This run uses the ASAP7 PDK with modified .lib files. The gates' delay, capacitance and power values were changed, so the results differ from those of the original ASAP7. The other PDK files (.lef, .gds, wire RC) are unchanged.

--- config.mk ---
export PLATFORM = asap7
export DESIGN_NAME = key_input
export DESIGN_NICKNAME = d
export VERILOG_FILES = /design/src/rtl/key_input_pkg.sv /design/src/rtl/key_channel.sv /design/src/rtl/key_input.sv
export SDC_FILE = /design/constraint.sdc
export NUM_CORES = 1
export LEC_CHECK = 0
export BUFFER_PORTS_ARGS = -buffer_cell BUFx4_ASAP7_75t_R
export CAP_MARGIN = 20
export CELL_PAD_IN_SITES_DETAIL_PLACEMENT = 0
export CELL_PAD_IN_SITES_GLOBAL_PLACEMENT = 2
export CORE_MARGIN = 2.5
export CORE_UTILIZATION = 39
export CORNER = TC
export DETAILED_ROUTE_END_ITERATION = 7
export GPL_ROUTABILITY_DRIVEN = 0
export PLACE_DENSITY_LB_ADDON = 0.1
export SETUP_SLACK_MARGIN = 50.0
export SYNTH_ARGS = -nofsm -noshare
export SYNTH_HDL_FRONTEND = slang
export SYNTH_SLANG_ARGS = --single-unit
export TC_NLDM_LIB_FILES = /design/modified/asap7sc7p5t_AO_RVT_TT_nldm_211120.lib /design/modified/asap7sc7p5t_INVBUF_RVT_TT_nldm_220122.lib /design/modified/asap7sc7p5t_OA_RVT_TT_nldm_211120.lib /design/modified/asap7sc7p5t_SIMPLE_RVT_TT_nldm_211120.lib /design/modified/asap7sc7p5t_SEQ_RVT_TT_nldm_220123.lib
--- constraint.sdc ---
# times in ps, capacitances in fF
create_clock -name clk -period 610 [get_ports clk]
set_clock_uncertainty 5 [all_clocks]
set_input_delay 30.5 -clock clk [delete_from_list [all_inputs] [get_ports clk]]
set_output_delay 30.5 -clock clk [all_outputs]
set_load 3 [all_outputs]
--- src/rtl/key_input_pkg.sv ---
// ============================================================================
// Module      : key_input_pkg
// Description : Shared types and default constants for the key_input block:
//               repeat-FSM state encoding, default cycle counts and a small
//               helper used to size the shared repeat counter.
// Revision    : 1.0 - initial release
// ============================================================================
`default_nettype none

package key_input_pkg;

    // Default channel count and timing (cycles of clk)
    localparam int unsigned c_NUM_KEYS_DEF     = 4;
    localparam int unsigned c_DEBOUNCE_CYC_DEF = 1000000;
    localparam int unsigned c_DAS_CYC_DEF      = 50000000;
    localparam int unsigned c_ARR_CYC_DEF      = 10000000;

    // Auto-repeat state per key
    typedef enum logic [1:0] {
        IDLE   = 2'd0,
        DELAY  = 2'd1,
        REPEAT = 2'd2
    } rpt_state_t;

    // Larger of two cycle limits; one counter serves both repeat phases
    function automatic int unsigned max_cyc(input int unsigned a, input int unsigned b);
        return (a > b) ? a : b;
    endfunction

endpackage : key_input_pkg

`default_nettype wire

--- src/rtl/key_channel.sv ---
// ============================================================================
// Module      : key_channel
// Description : One key: 2-flop synchronizer, saturating debounce counter,
//               rising-edge press pulse and (optionally) an auto-repeat FSM.
//               Auto-repeat is built only when KEY_INPUT_AUTOREPEAT_EN is
//               defined; otherwise key_repeat is tied low.
// Revision    : 1.0 - initial release
// ============================================================================
`default_nettype none

module key_channel
    import key_input_pkg::*;
#(
    parameter int unsigned DEBOUNCE_CYC = c_DEBOUNCE_CYC_DEF,
    parameter int unsigned DAS_CYC      = c_DAS_CYC_DEF,
    parameter int unsigned ARR_CYC      = c_ARR_CYC_DEF
) (
    input  logic clk,
    input  logic rst_n,
    input  logic key_raw,
    output logic key_level,
    output logic key_press,
    output logic key_repeat
);

    localparam int unsigned      c_DB_W   = $clog2(DEBOUNCE_CYC + 1);
    localparam logic [c_DB_W-1:0] c_DB_MAX = c_DB_W'(DEBOUNCE_CYC);

    logic              r_sync1;
    logic              r_sync2;
    logic [c_DB_W-1:0] r_db_cnt;
    logic              r_level;
    logic              r_press;

    logic w_differ;
    logic w_db_done;
    logic w_level_nxt;
    logic w_rise;

    // Bring the asynchronous key into the clk domain; nothing else sees key_raw
    always_ff @(posedge clk or negedge rst_n) begin
        if (!rst_n) begin
            r_sync1 <= 1'b0;
            r_sync2 <= 1'b0;
        end else begin
            r_sync1 <= key_raw;
            r_sync2 <= r_sync1;
        end
    end

    // Level flips when the input still differs while the counter holds the
    // full debounce count, so a raw edge shows up 2+DEBOUNCE_CYC edges later
    always_comb begin
        w_differ    = (r_sync2 != r_level);
        w_db_done   = w_differ && (r_db_cnt == c_DB_MAX);
        w_level_nxt = r_level ^ w_db_done;
        w_rise      = w_db_done && !r_level;
    end

    // Debounce counter: clears on agreement or on a level change, saturates
    always_ff @(posedge clk or negedge rst_n) begin
        if (!rst_n) begin
            r_db_cnt <= '0;
        end else if (!w_differ || w_db_done) begin
            r_db_cnt <= '0;
        end else if (r_db_cnt != c_DB_MAX) begin
            r_db_cnt <= r_db_cnt + 1'b1;
        end
    end

    // Registered stable level and one-cycle press pulse (rising edge only)
    always_ff @(posedge clk or negedge rst_n) begin
        if (!rst_n) begin
            r_level <= 1'b0;
            r_press <= 1'b0;
        end else begin
            r_level <= w_level_nxt;
            r_press <= w_rise;
        end
    end

    assign key_level = r_level;
    assign key_press = r_press;

`ifdef KEY_INPUT_AUTOREPEAT_EN

    localparam int unsigned       c_RPT_MAX  = max_cyc(DAS_CYC, ARR_CYC);
    localparam int unsigned       c_RPT_W    = $clog2(c_RPT_MAX + 1);
    localparam logic [c_RPT_W-1:0] c_RPT_SAT  = c_RPT_W'(c_RPT_MAX);
    localparam logic [c_RPT_W-1:0] c_DAS_LAST = c_RPT_W'(DAS_CYC - 1);
    localparam logic [c_RPT_W-1:0] c_ARR_LAST = c_RPT_W'(ARR_CYC - 1);

    rpt_state_t         r_state;
    rpt_state_t         w_state_nxt;
    logic [c_RPT_W-1:0] r_rpt_cnt;
    logic [c_RPT_W-1:0] w_rpt_cnt_nxt;
    logic [c_RPT_W-1:0] w_rpt_cnt_inc;
    logic               r_repeat;
    logic               w_repeat_nxt;

    // Repeat FSM next state; the next level is used so a release kills any
    // pulse in the very cycle key_level falls
    always_comb begin
        w_state_nxt   = r_state;
        w_rpt_cnt_inc = (r_rpt_cnt == c_RPT_SAT) ? r_rpt_cnt : r_rpt_cnt + 1'b1;
        w_rpt_cnt_nxt = w_rpt_cnt_inc;
        w_repeat_nxt  = 1'b0;
        if (!w_level_nxt) begin
            w_state_nxt   = IDLE;
            w_rpt_cnt_nxt = '0;
        end else begin
            case (r_state)
                IDLE: begin
                    w_rpt_cnt_nxt = '0;
                    if (w_rise) begin
                        w_state_nxt = DELAY;
                    end
                end
                DELAY: begin
                    if (r_rpt_cnt == c_DAS_LAST) begin
                        w_repeat_nxt  = 1'b1;
                        w_state_nxt   = REPEAT;
                        w_rpt_cnt_nxt = '0;
                    end
                end
                REPEAT: begin
                    if (r_rpt_cnt == c_ARR_LAST) begin
                        w_repeat_nxt  = 1'b1;
                        w_rpt_cnt_nxt = '0;
                    end
                end
                default: begin
                    w_state_nxt   = IDLE;
                    w_rpt_cnt_nxt = '0;
                end
            endcase
        end
    end

    // Repeat FSM state, shared counter and registered pulse
    always_ff @(posedge clk or negedge rst_n) begin
        if (!rst_n) begin
            r_state   <= IDLE;
            r_rpt_cnt <= '0;
            r_repeat  <= 1'b0;
        end else begin
            r_state   <= w_state_nxt;
            r_rpt_cnt <= w_rpt_cnt_nxt;
            r_repeat  <= w_repeat_nxt;
        end
    end

    assign key_repeat = r_repeat;

`else

    // Repeat timing is irrelevant without auto-repeat; fold it into a dead net
    logic w_unused_rpt_cfg;
    assign w_unused_rpt_cfg = (DAS_CYC > 0) ^ (ARR_CYC > 0);

    assign key_repeat = 1'b0;

`endif

endmodule : key_channel

`default_nettype wire

--- src/rtl/key_input.sv ---
// ============================================================================
// Module      : key_input
// Description : NUM_KEYS independent debounced key channels with press pulses
//               and optional auto-repeat (macro KEY_INPUT_AUTOREPEAT_EN).
// Revision    : 1.0 - initial release
// ============================================================================
`default_nettype none

module key_input
    import key_input_pkg::*;
#(
    parameter int unsigned NUM_KEYS     = c_NUM_KEYS_DEF,
    parameter int unsigned DEBOUNCE_CYC = c_DEBOUNCE_CYC_DEF,
    parameter int unsigned DAS_CYC      = c_DAS_CYC_DEF,
    parameter int unsigned ARR_CYC      = c_ARR_CYC_DEF
) (
    input  logic                clk,
    input  logic                rst_n,
    input  logic [NUM_KEYS-1:0] key_raw,
    output logic [NUM_KEYS-1:0] key_level,
    output logic [NUM_KEYS-1:0] key_press,
    output logic [NUM_KEYS-1:0] key_repeat
);

    // One fully independent channel per key
    for (genvar i = 0; i < NUM_KEYS; i++) begin : g_key
        key_channel #(
            .DEBOUNCE_CYC (DEBOUNCE_CYC),
            .DAS_CYC      (DAS_CYC),
            .ARR_CYC      (ARR_CYC)
        ) u_chan (
            .clk        (clk),
            .rst_n      (rst_n),
            .key_raw    (key_raw[i]),
            .key_level  (key_level[i]),
            .key_press  (key_press[i]),
            .key_repeat (key_repeat[i])
        );
    end

endmodule : key_input

`default_nettype wire

--- asap7_excerpts/config.mk ---
# Excerpt of asap7/config.mk
# The design's config.mk overrides what is set with ?=.
export DONT_USE_CELLS          = *x1p*_ASAP7* *xp*_ASAP7*
export DONT_USE_CELLS          += SDF* ICG*
export PLACE_DENSITY ?= 0.60
export MIN_ROUTING_LAYER       ?= M2
export MIN_CLK_ROUTING_LAYER   ?= M4
export MAX_ROUTING_LAYER       ?= M7
--- asap7_excerpts/tech.lef ---
# Excerpt of asap7/lef/asap7_tech_1x_201209.lef
LAYER M1
  TYPE ROUTING ;
  DIRECTION VERTICAL ;
  PITCH 0.036 ;
  WIDTH 0.018 ;
END M1
LAYER M2
  TYPE ROUTING ;
  DIRECTION HORIZONTAL ;
  WIDTH 0.018 ;
  PITCH 0.045 0.036 ;
END M2
LAYER M3
  TYPE ROUTING ;
  DIRECTION VERTICAL ;
  PITCH 0.036 ;
  WIDTH 0.018 ;
END M3
LAYER M4
  TYPE ROUTING ;
  DIRECTION HORIZONTAL ;
  PITCH 0.048 ;
  WIDTH 0.024 ;
END M4
LAYER M5
  TYPE ROUTING ;
  DIRECTION VERTICAL ;
  PITCH 0.048 ;
  WIDTH 0.024 ;
END M5
LAYER M6
  TYPE ROUTING ;
  DIRECTION HORIZONTAL ;
  PITCH 0.064 ;
  WIDTH 0.032 ;
END M6
LAYER M7
  TYPE ROUTING ;
  DIRECTION VERTICAL ;
  PITCH 0.064 ;
  WIDTH 0.032 ;
  TYPE ROUTING ;
  DIRECTION VERTICAL ;
END M7
# Excerpt of asap7/lef/asap7sc7p5t_28_R_1x_220121a.lef
SITE asap7sc7p5t
  CLASS CORE ;
  SIZE 0.054 BY 0.270 ;
END asap7sc7p5t
--- asap7_excerpts/setRC.tcl ---
# Excerpt of asap7/setRC.tcl
# kohm/um and fF/um, for estimates until the routed wires are extracted.
set_layer_rc -layer M2 -resistance 4.62311E-02 -capacitance 1.84542E-01
set_layer_rc -layer M3 -resistance 3.63251E-02 -capacitance 1.53955E-01
set_layer_rc -layer M4 -resistance 2.03083E-02 -capacitance 1.89434E-01
set_layer_rc -layer M5 -resistance 1.93005E-02 -capacitance 1.71593E-01
set_layer_rc -layer M6 -resistance 1.18619E-02 -capacitance 1.76146E-01
set_layer_rc -layer M7 -resistance 1.25311E-02 -capacitance 1.47030E-01
set_wire_rc -signal -resistance 3.23151E-02 -capacitance 1.73323E-01
set_wire_rc -clock -resistance 5.13971E-02 -capacitance 1.44549E-01
--- asap7_excerpts/modified/cells.lib ---
/* modified .lib: these are not the original PDK's values */
/* Excerpt of the modified library that the flow read. Cells: for some kinds of gate, the type with
   the most instances after synthesis. It also covers part of the worst setup path after synthesis.
   Some of that path's arcs have their delay table, with only the index points near the path's slews
   and loads. Of an arc's conditions, only those that set its delay on the path are kept. Further
   tables are examples, with their first few index points only. All files have the units and
   conditions of the first. Other cells, attributes and tables are omitted. */
/* /design/modified/asap7sc7p5t_INVBUF_RVT_TT_nldm_220122.lib (modified) */
library (asap7sc7p5t_INVBUF_RVT_TT_nldm_211120) {
  delay_model : table_lookup;
  capacitive_load_unit (1,ff);
  leakage_power_unit : "1pW";
  time_unit : "1ps";
  voltage_unit : "1V";
  nom_voltage : 0.7;
  lu_table_template (delay_template_7x7_x1) {
    variable_1 : input_net_transition;
    variable_2 : total_output_net_capacitance;
  }
  power_lut_template (power_template_7x7_x1) {
    variable_1 : input_transition_time;
    variable_2 : total_output_net_capacitance;
  }
  cell (BUFx2_ASAP7_75t_R) {
    area : 0.0729;
    leakage_power () {
      value : 251.024;
    }
    pin (Y) {
      direction : output;
      function : "A";
      max_capacitance : 92.16;
      internal_power () {
        related_pin : "A";
        rise_power (power_template_7x7_x1) {
          index_1 ("5, 10, 20");
          index_2 ("1.44, 2.88");
          values ( \
            "0.137296, 0.143862", \
            "0.134417, 0.140438", \
            "0.128423, 0.132267" \
          );
        }
      }
    }
    pin (A) {
      direction : input;
      capacitance : 0.534279;
      rise_capacitance : 0.534279;
      fall_capacitance : 0.53423;
    }
  }
  cell (BUFx3_ASAP7_75t_R) {
    area : 0.08748;
    pin (Y) {
      direction : output;
      function : "A";
      max_capacitance : 92.16;
      timing () {
        related_pin : "A";
        timing_sense : positive_unate;
        timing_type : combinational;
        cell_fall (delay_template_7x7_x1) {
          index_1 ("20, 40");
          index_2 ("1.44, 2.88, 5.76");
          values ( \
            "41.4023, 45.5644, 52.5889", \
            "53.0698, 57.4483, 64.7057" \
          );
        }
      }
    }
    pin (A) {
      direction : input;
      capacitance : 0.62959;
      rise_capacitance : 0.62959;
      fall_capacitance : 0.629566;
    }
  }
  cell (INVx1_ASAP7_75t_R) {
    area : 0.04374;
    leakage_power () {
      value : 113.061;
    }
    pin (Y) {
      direction : output;
      function : "!A";
      max_capacitance : 46.08;
      timing () {
        related_pin : "A";
        timing_sense : negative_unate;
        timing_type : combinational;
        cell_rise (delay_template_7x7_x1) {
          index_1 ("5, 10, 20");
          index_2 ("0.72, 1.44");
          values ( \
            "10.1535, 14.4666", \
            "12.7881, 17.0754", \
            "17.042, 22.4448" \
          );
        }
      }
    }
    pin (A) {
      direction : input;
      capacitance : 0.452547;
      rise_capacitance : 0.452547;
      fall_capacitance : 0.452342;
    }
  }
}
/* /design/modified/asap7sc7p5t_OA_RVT_TT_nldm_211120.lib (modified) */
library (asap7sc7p5t_OA_RVT_TT_nldm_211120) {
  lu_table_template (delay_template_7x7_x1) {
    variable_1 : input_net_transition;
    variable_2 : total_output_net_capacitance;
  }
  cell (OAI21x1_ASAP7_75t_R) {
    area : 0.11664;
    leakage_power () {
      value : 218.533;
    }
    pin (Y) {
      direction : output;
      function : "(!A1 * !A2) + (!B)";
      max_capacitance : 46.08;
      timing () {
        related_pin : "A1";
        timing_sense : negative_unate;
        timing_type : combinational;
        cell_rise (delay_template_7x7_x1) {
          index_1 ("5, 10, 20");
          index_2 ("0.72, 1.44");
          values ( \
            "12.1913, 15.5541", \
            "13.9813, 17.3779", \
            "17.6943, 21.2671" \
          );
        }
      }
    }
    pin (A1) {
      direction : input;
      capacitance : 0.956664;
      rise_capacitance : 0.956664;
      fall_capacitance : 0.943463;
    }
    pin (A2) {
      direction : input;
      capacitance : 0.819147;
      rise_capacitance : 0.819147;
      fall_capacitance : 0.819083;
    }
    pin (B) {
      direction : input;
      capacitance : 1.07559;
      rise_capacitance : 1.07375;
      fall_capacitance : 1.07559;
    }
  }
}
/* /design/modified/asap7sc7p5t_SIMPLE_RVT_TT_nldm_211120.lib (modified) */
library (asap7sc7p5t_SIMPLE_RVT_TT_nldm_211120) {
  lu_table_template (delay_template_7x7_x1) {
    variable_1 : input_net_transition;
    variable_2 : total_output_net_capacitance;
  }
  power_lut_template (power_template_7x7_x1) {
    variable_1 : input_transition_time;
    variable_2 : total_output_net_capacitance;
  }
  cell (AND2x2_ASAP7_75t_R) {
    area : 0.08748;
    pin (Y) {
      direction : output;
      function : "(A * B)";
      max_capacitance : 92.16;
      timing () {
        related_pin : "B";
        timing_sense : positive_unate;
        timing_type : combinational;
        cell_rise (delay_template_7x7_x1) {
          index_1 ("10, 20, 40");
          index_2 ("1.44, 2.88, 5.76");
          values ( \
            "32.4047, 37.957, 47.6136", \
            "37.0988, 42.6101, 52.2953", \
            "44.9458, 50.5919, 60.3886" \
          );
        }
      }
    }
    pin (A) {
      direction : input;
      capacitance : 0.333495;
      rise_capacitance : 0.333495;
      fall_capacitance : 0.324371;
    }
    pin (B) {
      direction : input;
      capacitance : 0.363162;
      rise_capacitance : 0.362957;
      fall_capacitance : 0.363162;
    }
  }
  cell (AND3x1_ASAP7_75t_R) {
    area : 0.08748;
    leakage_power () {
      value : 178.345;
    }
    pin (Y) {
      direction : output;
      function : "(A * B * C)";
      max_capacitance : 46.08;
      internal_power () {
        related_pin : "C";
        rise_power (power_template_7x7_x1) {
          index_1 ("5, 10, 20");
          index_2 ("0.72, 1.44");
          values ( \
            "0.105765, 0.110378", \
            "0.102287, 0.106689", \
            "0.0971594, 0.101153" \
          );
        }
      }
    }
    pin (A) {
      direction : input;
      capacitance : 0.406931;
      rise_capacitance : 0.40648;
      fall_capacitance : 0.406931;
    }
    pin (B) {
      direction : input;
      capacitance : 0.38158;
      rise_capacitance : 0.38158;
      fall_capacitance : 0.37336;
    }
    pin (C) {
      direction : input;
      capacitance : 0.38108;
      rise_capacitance : 0.38108;
      fall_capacitance : 0.372101;
    }
  }
  cell (NAND2x1_ASAP7_75t_R) {
    area : 0.08748;
    leakage_power () {
      value : 237.212;
    }
    pin (Y) {
      direction : output;
      function : "(!A) + (!B)";
      max_capacitance : 46.08;
      timing () {
        related_pin : "A";
        timing_sense : negative_unate;
        timing_type : combinational;
        cell_rise (delay_template_7x7_x1) {
          index_1 ("5, 10");
          index_2 ("0.72, 1.44, 2.88");
          values ( \
            "17.6411, 22.6802, 32.5088", \
            "20.5572, 25.7618, 35.5575" \
          );
        }
      }
    }
    pin (A) {
      direction : input;
      capacitance : 0.683226;
      rise_capacitance : 0.683226;
      fall_capacitance : 0.65824;
    }
    pin (B) {
      direction : input;
      capacitance : 0.683328;
      rise_capacitance : 0.682302;
      fall_capacitance : 0.683328;
    }
  }
  cell (NOR2x1_ASAP7_75t_R) {
    area : 0.08748;
    leakage_power () {
      value : 150.175;
    }
    pin (Y) {
      direction : output;
      function : "(!A * !B)";
      max_capacitance : 46.08;
      timing () {
        related_pin : "A";
        timing_sense : negative_unate;
        timing_type : combinational;
        cell_rise (delay_template_7x7_x1) {
          index_1 ("5, 10, 20");
          index_2 ("0.72, 1.44");
          values ( \
            "11.965, 15.582", \
            "13.9035, 17.549", \
            "16.9811, 21.0377" \
          );
        }
      }
    }
    pin (A) {
      direction : input;
      capacitance : 0.881197;
      rise_capacitance : 0.848094;
      fall_capacitance : 0.881197;
    }
    pin (B) {
      direction : input;
      capacitance : 0.895118;
      rise_capacitance : 0.895118;
      fall_capacitance : 0.892945;
    }
  }
  cell (OR3x1_ASAP7_75t_R) {
    area : 0.08748;
    leakage_power () {
      value : 143.24;
    }
    pin (Y) {
      direction : output;
      function : "(A) + (B) + (C)";
      max_capacitance : 46.08;
    }
    pin (A) {
      direction : input;
      capacitance : 0.425886;
      rise_capacitance : 0.425886;
      fall_capacitance : 0.424377;
    }
    pin (B) {
      direction : input;
      capacitance : 0.398205;
      rise_capacitance : 0.390055;
      fall_capacitance : 0.398205;
    }
    pin (C) {
      direction : input;
      capacitance : 0.398411;
      rise_capacitance : 0.389501;
      fall_capacitance : 0.398411;
    }
  }
  cell (OR4x1_ASAP7_75t_R) {
    area : 0.10206;
    pin (Y) {
      direction : output;
      function : "(A) + (B) + (C) + (D)";
      max_capacitance : 46.08;
      timing () {
        related_pin : "D";
        timing_sense : positive_unate;
        timing_type : combinational;
        cell_fall (delay_template_7x7_x1) {
          index_1 ("40, 80, 160");
          index_2 ("0.72, 1.44, 2.88");
          values ( \
            "82.0559, 89.8242, 102.361", \
            "91.4092, 99.4203, 112.454", \
            "104.657, 113.141, 126.668" \
          );
        }
      }
    }
    pin (A) {
      direction : input;
      capacitance : 0.429246;
      rise_capacitance : 0.429246;
      fall_capacitance : 0.426599;
    }
    pin (B) {
      direction : input;
      capacitance : 0.397336;
      rise_capacitance : 0.389573;
      fall_capacitance : 0.397336;
    }
    pin (C) {
      direction : input;
      capacitance : 0.394399;
      rise_capacitance : 0.386661;
      fall_capacitance : 0.394399;
    }
    pin (D) {
      direction : input;
      capacitance : 0.408407;
      rise_capacitance : 0.39945;
      fall_capacitance : 0.408407;
    }
  }
  cell (OR5x1_ASAP7_75t_R) {
    area : 0.11664;
    pin (Y) {
      direction : output;
      function : "(A) + (B) + (C) + (D) + (E)";
      max_capacitance : 46.08;
      timing () {
        related_pin : "E";
        timing_sense : positive_unate;
        timing_type : combinational;
        cell_fall (delay_template_7x7_x1) {
          index_1 ("40, 80");
          index_2 ("1.44, 2.88");
          values ( \
            "107.314, 121.199", \
            "116.732, 130.811" \
          );
        }
      }
    }
    pin (A) {
      direction : input;
      capacitance : 0.371996;
      rise_capacitance : 0.371996;
      fall_capacitance : 0.371014;
    }
    pin (B) {
      direction : input;
      capacitance : 0.33816;
      rise_capacitance : 0.329872;
      fall_capacitance : 0.33816;
    }
    pin (C) {
      direction : input;
      capacitance : 0.336964;
      rise_capacitance : 0.328439;
      fall_capacitance : 0.336964;
    }
    pin (D) {
      direction : input;
      capacitance : 0.337418;
      rise_capacitance : 0.32907;
      fall_capacitance : 0.337418;
    }
    pin (E) {
      direction : input;
      capacitance : 0.36428;
      rise_capacitance : 0.355326;
      fall_capacitance : 0.36428;
    }
  }
  cell (TIEHIx1_ASAP7_75t_R) {
    area : 0.04374;
    leakage_power () {
      value : 1.37663;
    }
    pin (H) {
      direction : output;
      function : "1";
    }
  }
  cell (XOR2x2_ASAP7_75t_R) {
    area : 0.16038;
    leakage_power () {
      value : 478.59;
    }
    pin (Y) {
      direction : output;
      function : "(A * !B) + (!A * B)";
      max_capacitance : 92.16;
      timing () {
        related_pin : "B";
        timing_sense : negative_unate;
        timing_type : combinational;
        when : "A";
        cell_rise (delay_template_7x7_x1) {
          index_1 ("40, 80, 160");
          index_2 ("1.44, 2.88, 5.76");
          values ( \
            "83.7421, 91.1455, 103.635", \
            "99.8431, 107.116, 119.596", \
            "122.777, 130.1, 142.602" \
          );
        }
      }
    }
    pin (A) {
      direction : input;
      capacitance : 0.874795;
      rise_capacitance : 0.79719;
      fall_capacitance : 0.874795;
    }
    pin (B) {
      direction : input;
      capacitance : 0.923429;
      rise_capacitance : 0.923429;
      fall_capacitance : 0.91612;
    }
  }
}
/* /design/modified/asap7sc7p5t_SEQ_RVT_TT_nldm_220123.lib (modified) */
library (asap7sc7p5t_SEQ_RVT_TT_nldm_220123) {
  lu_table_template (delay_template_7x7) {
    variable_1 : input_net_transition;
    variable_2 : total_output_net_capacitance;
  }
  power_lut_template (passive_power_template_7x1) {
    variable_1 : input_transition_time;
  }
  cell (DFFASRHQNx1_ASAP7_75t_R) {
    area : 0.37908;
    leakage_power () {
      value : 525.17;
    }
    pin (QN) {
      direction : output;
      function : "IQN";
      max_capacitance : 46.08;
      timing () {
        related_pin : "CLK";
        timing_sense : non_unate;
        timing_type : rising_edge;
        cell_fall (delay_template_7x7) {
          index_1 ("5, 10, 20");
          index_2 ("2.88, 5.76");
          values ( \
            "89.3974, 107.258", \
            "91.6974, 109.558", \
            "96.1672, 114.031" \
          );
        }
      }
    }
    pin (CLK) {
      direction : input;
      capacitance : 0.356432;
      rise_capacitance : 0.356432;
      fall_capacitance : 0.355044;
      internal_power () {
        when : "(!D * !RESETN * !SETN * !QN)";
        rise_power (passive_power_template_7x1) {
          index_1 ("5, 10");
          values ( \
            "0.218951, 0.216569" \
          );
        }
      }
    }
    pin (D) {
      direction : input;
      capacitance : 0.432493;
      rise_capacitance : 0.432493;
      fall_capacitance : 0.430241;
    }
    pin (RESETN) {
      direction : input;
      capacitance : 0.569638;
      rise_capacitance : 0.569638;
      fall_capacitance : 0.567739;
    }
    pin (SETN) {
      direction : input;
      capacitance : 0.831176;
      rise_capacitance : 0.829475;
      fall_capacitance : 0.831176;
    }
    ff (IQN,IQNN) {
      clear : "!SETN";
      clocked_on : "CLK";
      next_state : "!D";
      preset : "!RESETN";
    }
  }
}
The following results are with the modified .lib, not the original.
; Use of the excerpt's cells after synthesis
[synth_cells_by_type]
columns = cell, count, area_um2
row1 = DFFASRHQNx1, 96, 36.392
row2 = BUFx2, 82, 5.978
row3 = AND3x1, 65, 5.686
row4 = NAND2x1, 49, 4.287
row5 = INVx1, 31, 1.356
row6 = OR3x1, 27, 2.362
row7 = OR4x1, 21, 2.143
row8 = AND2x2, 20, 1.750
row9 = OAI21x1, 13, 1.516
row10 = XOR2x2, 12, 1.925
row11 = NOR2x1, 11, 0.962
row12 = OR5x1, 6, 0.700
row13 = BUFx3, 2, 0.175
row14 = TIEHIx1, 1, 0.044
row15 = types not in the excerpt (8), 62, 6.707
row16 = total, 498, 71.981

; Cell delays on the worst setup path before layout
; Ideal clock, no wire load.
[synth_launch]
path_type = register -> register
launch_clk_at_ps = 0.0
[synth_path_arcs]
columns = cell, arc, edge_in_out, in_slew_ps, load_fF, arc_delay_ps
row1 = DFFASRHQNx1, CLK -> QN, rise -> fall, 0.0, 3.50, 90.9
row2 = OR4x1, D -> Y, fall -> fall, 56.0, 0.63, 84.8
row3 = BUFx3, A -> Y, fall -> fall, 26.6, 4.12, 52.6
row4 = OR4x1, A -> Y, fall -> fall, 26.9, 2.60, 88.3
row5 = OR5x1, E -> Y, fall -> fall, 51.6, 2.51, 120.4
row6 = XOR2x2, B -> Y, fall -> rise, 56.1, 0.36, 84.7
row7 = AND2x2, B -> Y, rise -> rise, 17.6, 0.43, 32.1
[synth_path_end]
arrival_ps = 553.8
required_ps = 576.1
setup_slack_ps = 22.4

The following results are with the modified .lib, not the original.
==> flow_metrics.py <==
metrics = {
    "synth": {
        "yosys.cell_count.top_type": "DFFASRHQNx1",
        "async_flop_share_pct": 100,
        "synth_seq_cells": 96,
        "synth.distinct_cells": 22,
        "synth_common_cells": "DFFASRHQNx1, BUFx2, AND3x1",
        "synthFlopType": "DFFASRHQNx1",
        "yosysSeqAreaShare_pct": 50.6,
        "yosys_warnings": 1,
        "synth_top_cell_area_share_pct": 50.6,
        "synthSimpleGateAreaFrac_pct": 31.5,
        "synth_xor_area_share_pct": 4.68,
        "avgSynthCellArea_um2": 0.145,
        "synth_compound_area_share_pct": 2.71,
        "synth_area_leaders": "DFFASRHQNx1, BUFx2, AND3x1",
        "synth_comb_area_leader": "simple AND/OR/NAND/NOR gates",
        "yosysTopAreaCell": "DFFASRHQNx1",
        "netlist_instances": 498,
        "syn-cell-area_um2": 72.0,
        "synth_fa_ha_area_share_pct": 0,
    },
    "global_route": {
        "grt_pass1_vias": 4023,
        "grt_max_degree": 60,
        "grt.overflow.total": 0,
        "grt_pass1_wl_mm": 1.90,
        "grtUsageTotal_pct": 4.11,
    },
    "die": {
        "design.portCount": 18,
        "die_h_um": 18.6,
        "die_w_um": 18.6,
        "start_util_pct": 40.3,
        "num_rows": 49,
        "die_area_um2": 345,
        "fp.coreArea_um2": 179,
    },
    "clocking": {
        "tritoncts": "built",
        "cts_root_buffer": "BUFx4",
        "clockBufferDepth": 2,
        "htreeDepth": 3,
        "clock-sinks": 96,
        "clk_pin_slew_ps": 45,
        "numCtsBuffers": 9,
        "clk_latency_ps": 132,
    },
    "place": {
        "placed_area_um2": 75.2,
        "post-dp-hpwl_um": 775,
        "port_buffers": 13,
    },
    "setup_path": {
        "r2r_start": "g_key[1].u_chan.r_db_cnt[8]$_DFF_PN0_",
        "crit_path_frequent_cell": "OR4x1",
        "rr_worst_depth": 5,
        "crit_path_end_kind": "flop",
        "cp.required_ps": 712,
        "crit_type": "flop to flop",
        "startpoint": "g_key[1].u_chan.r_db_cnt[8]$_DFF_PN0_",
        "path_cells": "OR5x1, OR4x1, OR4x1, XOR2x2, AND2x2",
        "cp_slowest_stage_delay_ps": 105,
        "startpoint_type": "flop",
        "cp_slowest_cell": "OR4x1",
        "cp.arrival_ps": 655,
        "cp_max_fo": 7,
    },
    "sta": {
        "worst_pin_slew_ps": 159,
        "max_freq_mhz": 1810,
        "hold_ws_ps": 7.24,
        "finalHoldViolations": 0,
        "finalSetupViolCount": 0,
        "slew_viol_final": 0,
        "max_slew_margin_pct": 50.4,
        "period_share_pct": 90.6,
        "fin_crit_ps": 553,
        "setup_tns_ps": 0,
        "grt_setup_unrepaired": "true",
    },
    "cells_and_area": {
        "finalInstanceArea_um2": 79.1,
        "layout-drive-gt1-share_pct": 23.1,
        "areaGrowthSynthToFinish_pct": 9.93,
        "diodes": 0,
        "fin_nets": 580,
    },
    "power": {
        "p_total_uw": 195,
        "peakVddDrop_mv": 0.893,
        "p_leak_uw": 0.101,
        "p_per_area_nw_per_um2": 2460,
    },
    "min_path": {
        "min_path_type": "input pin to async pin",
    },
    "run_status": {
        "outcome": "finished clean",
    },
    "routing": {
        "vias": 4284,
        "drt_pass1_iterations": 4,
        "via_per_inst": 6.33,
        "drt_first_iter_violations": 116,
        "wl_per_cell_um": 1.70,
        "drc": 0,
        "wl_mm": 1.15,
        "ant_nets": 0,
    },
    "run": {
        "maxCapViolCount": 0,
    },
}
[kinds of logic after synthesis]
group	count (synthesis)
buffers and inverters	115
xor gates and xnor gates	21
DFF	96
other	2
AOI/OAI and AO/OA	17
and+or+nand+nor	247
[cell usage in the layout, fill, tap and decap left out, drive strengths merged]
cell and n:
DFFASRHQN 96, TIEHI 96, AND3 65, BUF 63, NAND2 49, INV 35, OR3 27, OR2 22
OR4 21, AND2 20, AND4 15, OAI21 13, XOR2 12, NOR2 11, AND5 10, XNOR2 9
OR5 6, TIELO 4, OA211 2, OA21 2, NOR3 1
[power by group]
group / total (uW) / switching [uW] / internal [uW]
clock network: 83.4 / 53.3 / 30.1
registers: 90.9 / 1.78 / 89.0
logic: 20.7 / 12.4 / 8.16
[through the flow]
step           utilization [%]  std cells  worst slack [ps]
6_report                  44.3        677              57.4
5_1_grt                   44.3        677              38.9
4_1_cts                   43.7        665              50.3
3_5_place_dp              42.1        633              47.4
3_3_place_gp              42.1        633              53.1
2_1_floorplan                -        596              32.8
[what timing repair did]
| action | CTS | global route |
|---|---|---|
| pin swaps | 1 | 4 |
| hold buffers | 15 | 0 |
| setup buffers | 1 | 12 |
| endpoints found under the hold margin | 41 | 0 |
| endpoints found under the setup margin | 1 | 6 |
[worst max-delay path, delay by kind of cell, from the launching register on]
family / cells / cell delay (ps)
xor+xnor: 1 / 83
flops: 1 / 102
simple gates: 4 / 339
[layout make-up]
class | count | area (um^2)
fillers | 919 | 99.5
inverters | 31 | 1.36
tie cells | 100 | 4.37
repair buffers | 51 | 4.56
well taps | 98 | 2.86
flip-flops and latches | 96 | 36.4
multi-input cells | 285 | 28.0
clock inverters | 4 | 0.306
clock buffers | 12 | 1.27
[state kept, by name, summed over array words and instances (netlist names)]
register,flops
g_key.u_chan.r_sync2,4
g_key.u_chan.r_db_cnt,80
g_key.u_chan.r_sync1,4
g_key.u_chan.key_level,4
g_key.u_chan.key_press,4
[final timing paths]
check	endpoint	slack [ps]
min in group clk	g_key[3].u_chan.r_sync1$_DFF_PN0_	16
worst min register to register	g_key[0].u_chan.r_sync2$_DFF_PN0_	52
max in group asynchronous	g_key[2].u_chan.r_db_cnt[15]$_DFF_PN0_	524
worst min-delay path	g_key[2].u_chan.r_db_cnt[14]$_DFF_PN0_	7
worst max register to register	g_key[1].u_chan.r_db_cnt[17]$_DFF_PN0_	57
worst max-delay path	g_key[1].u_chan.r_db_cnt[17]$_DFF_PN0_	57
[routing by layer]
metal  wire length, um  share of wire, %  GRT usage [%]
M5                  22               1.9           1.38
M4                  54               4.7           1.26
M7                   0                 0              0
M6                   0                 0              0
M3                 555                48           7.81
M2                 516                45           9.61
Power figures use the tool's default switching activity.
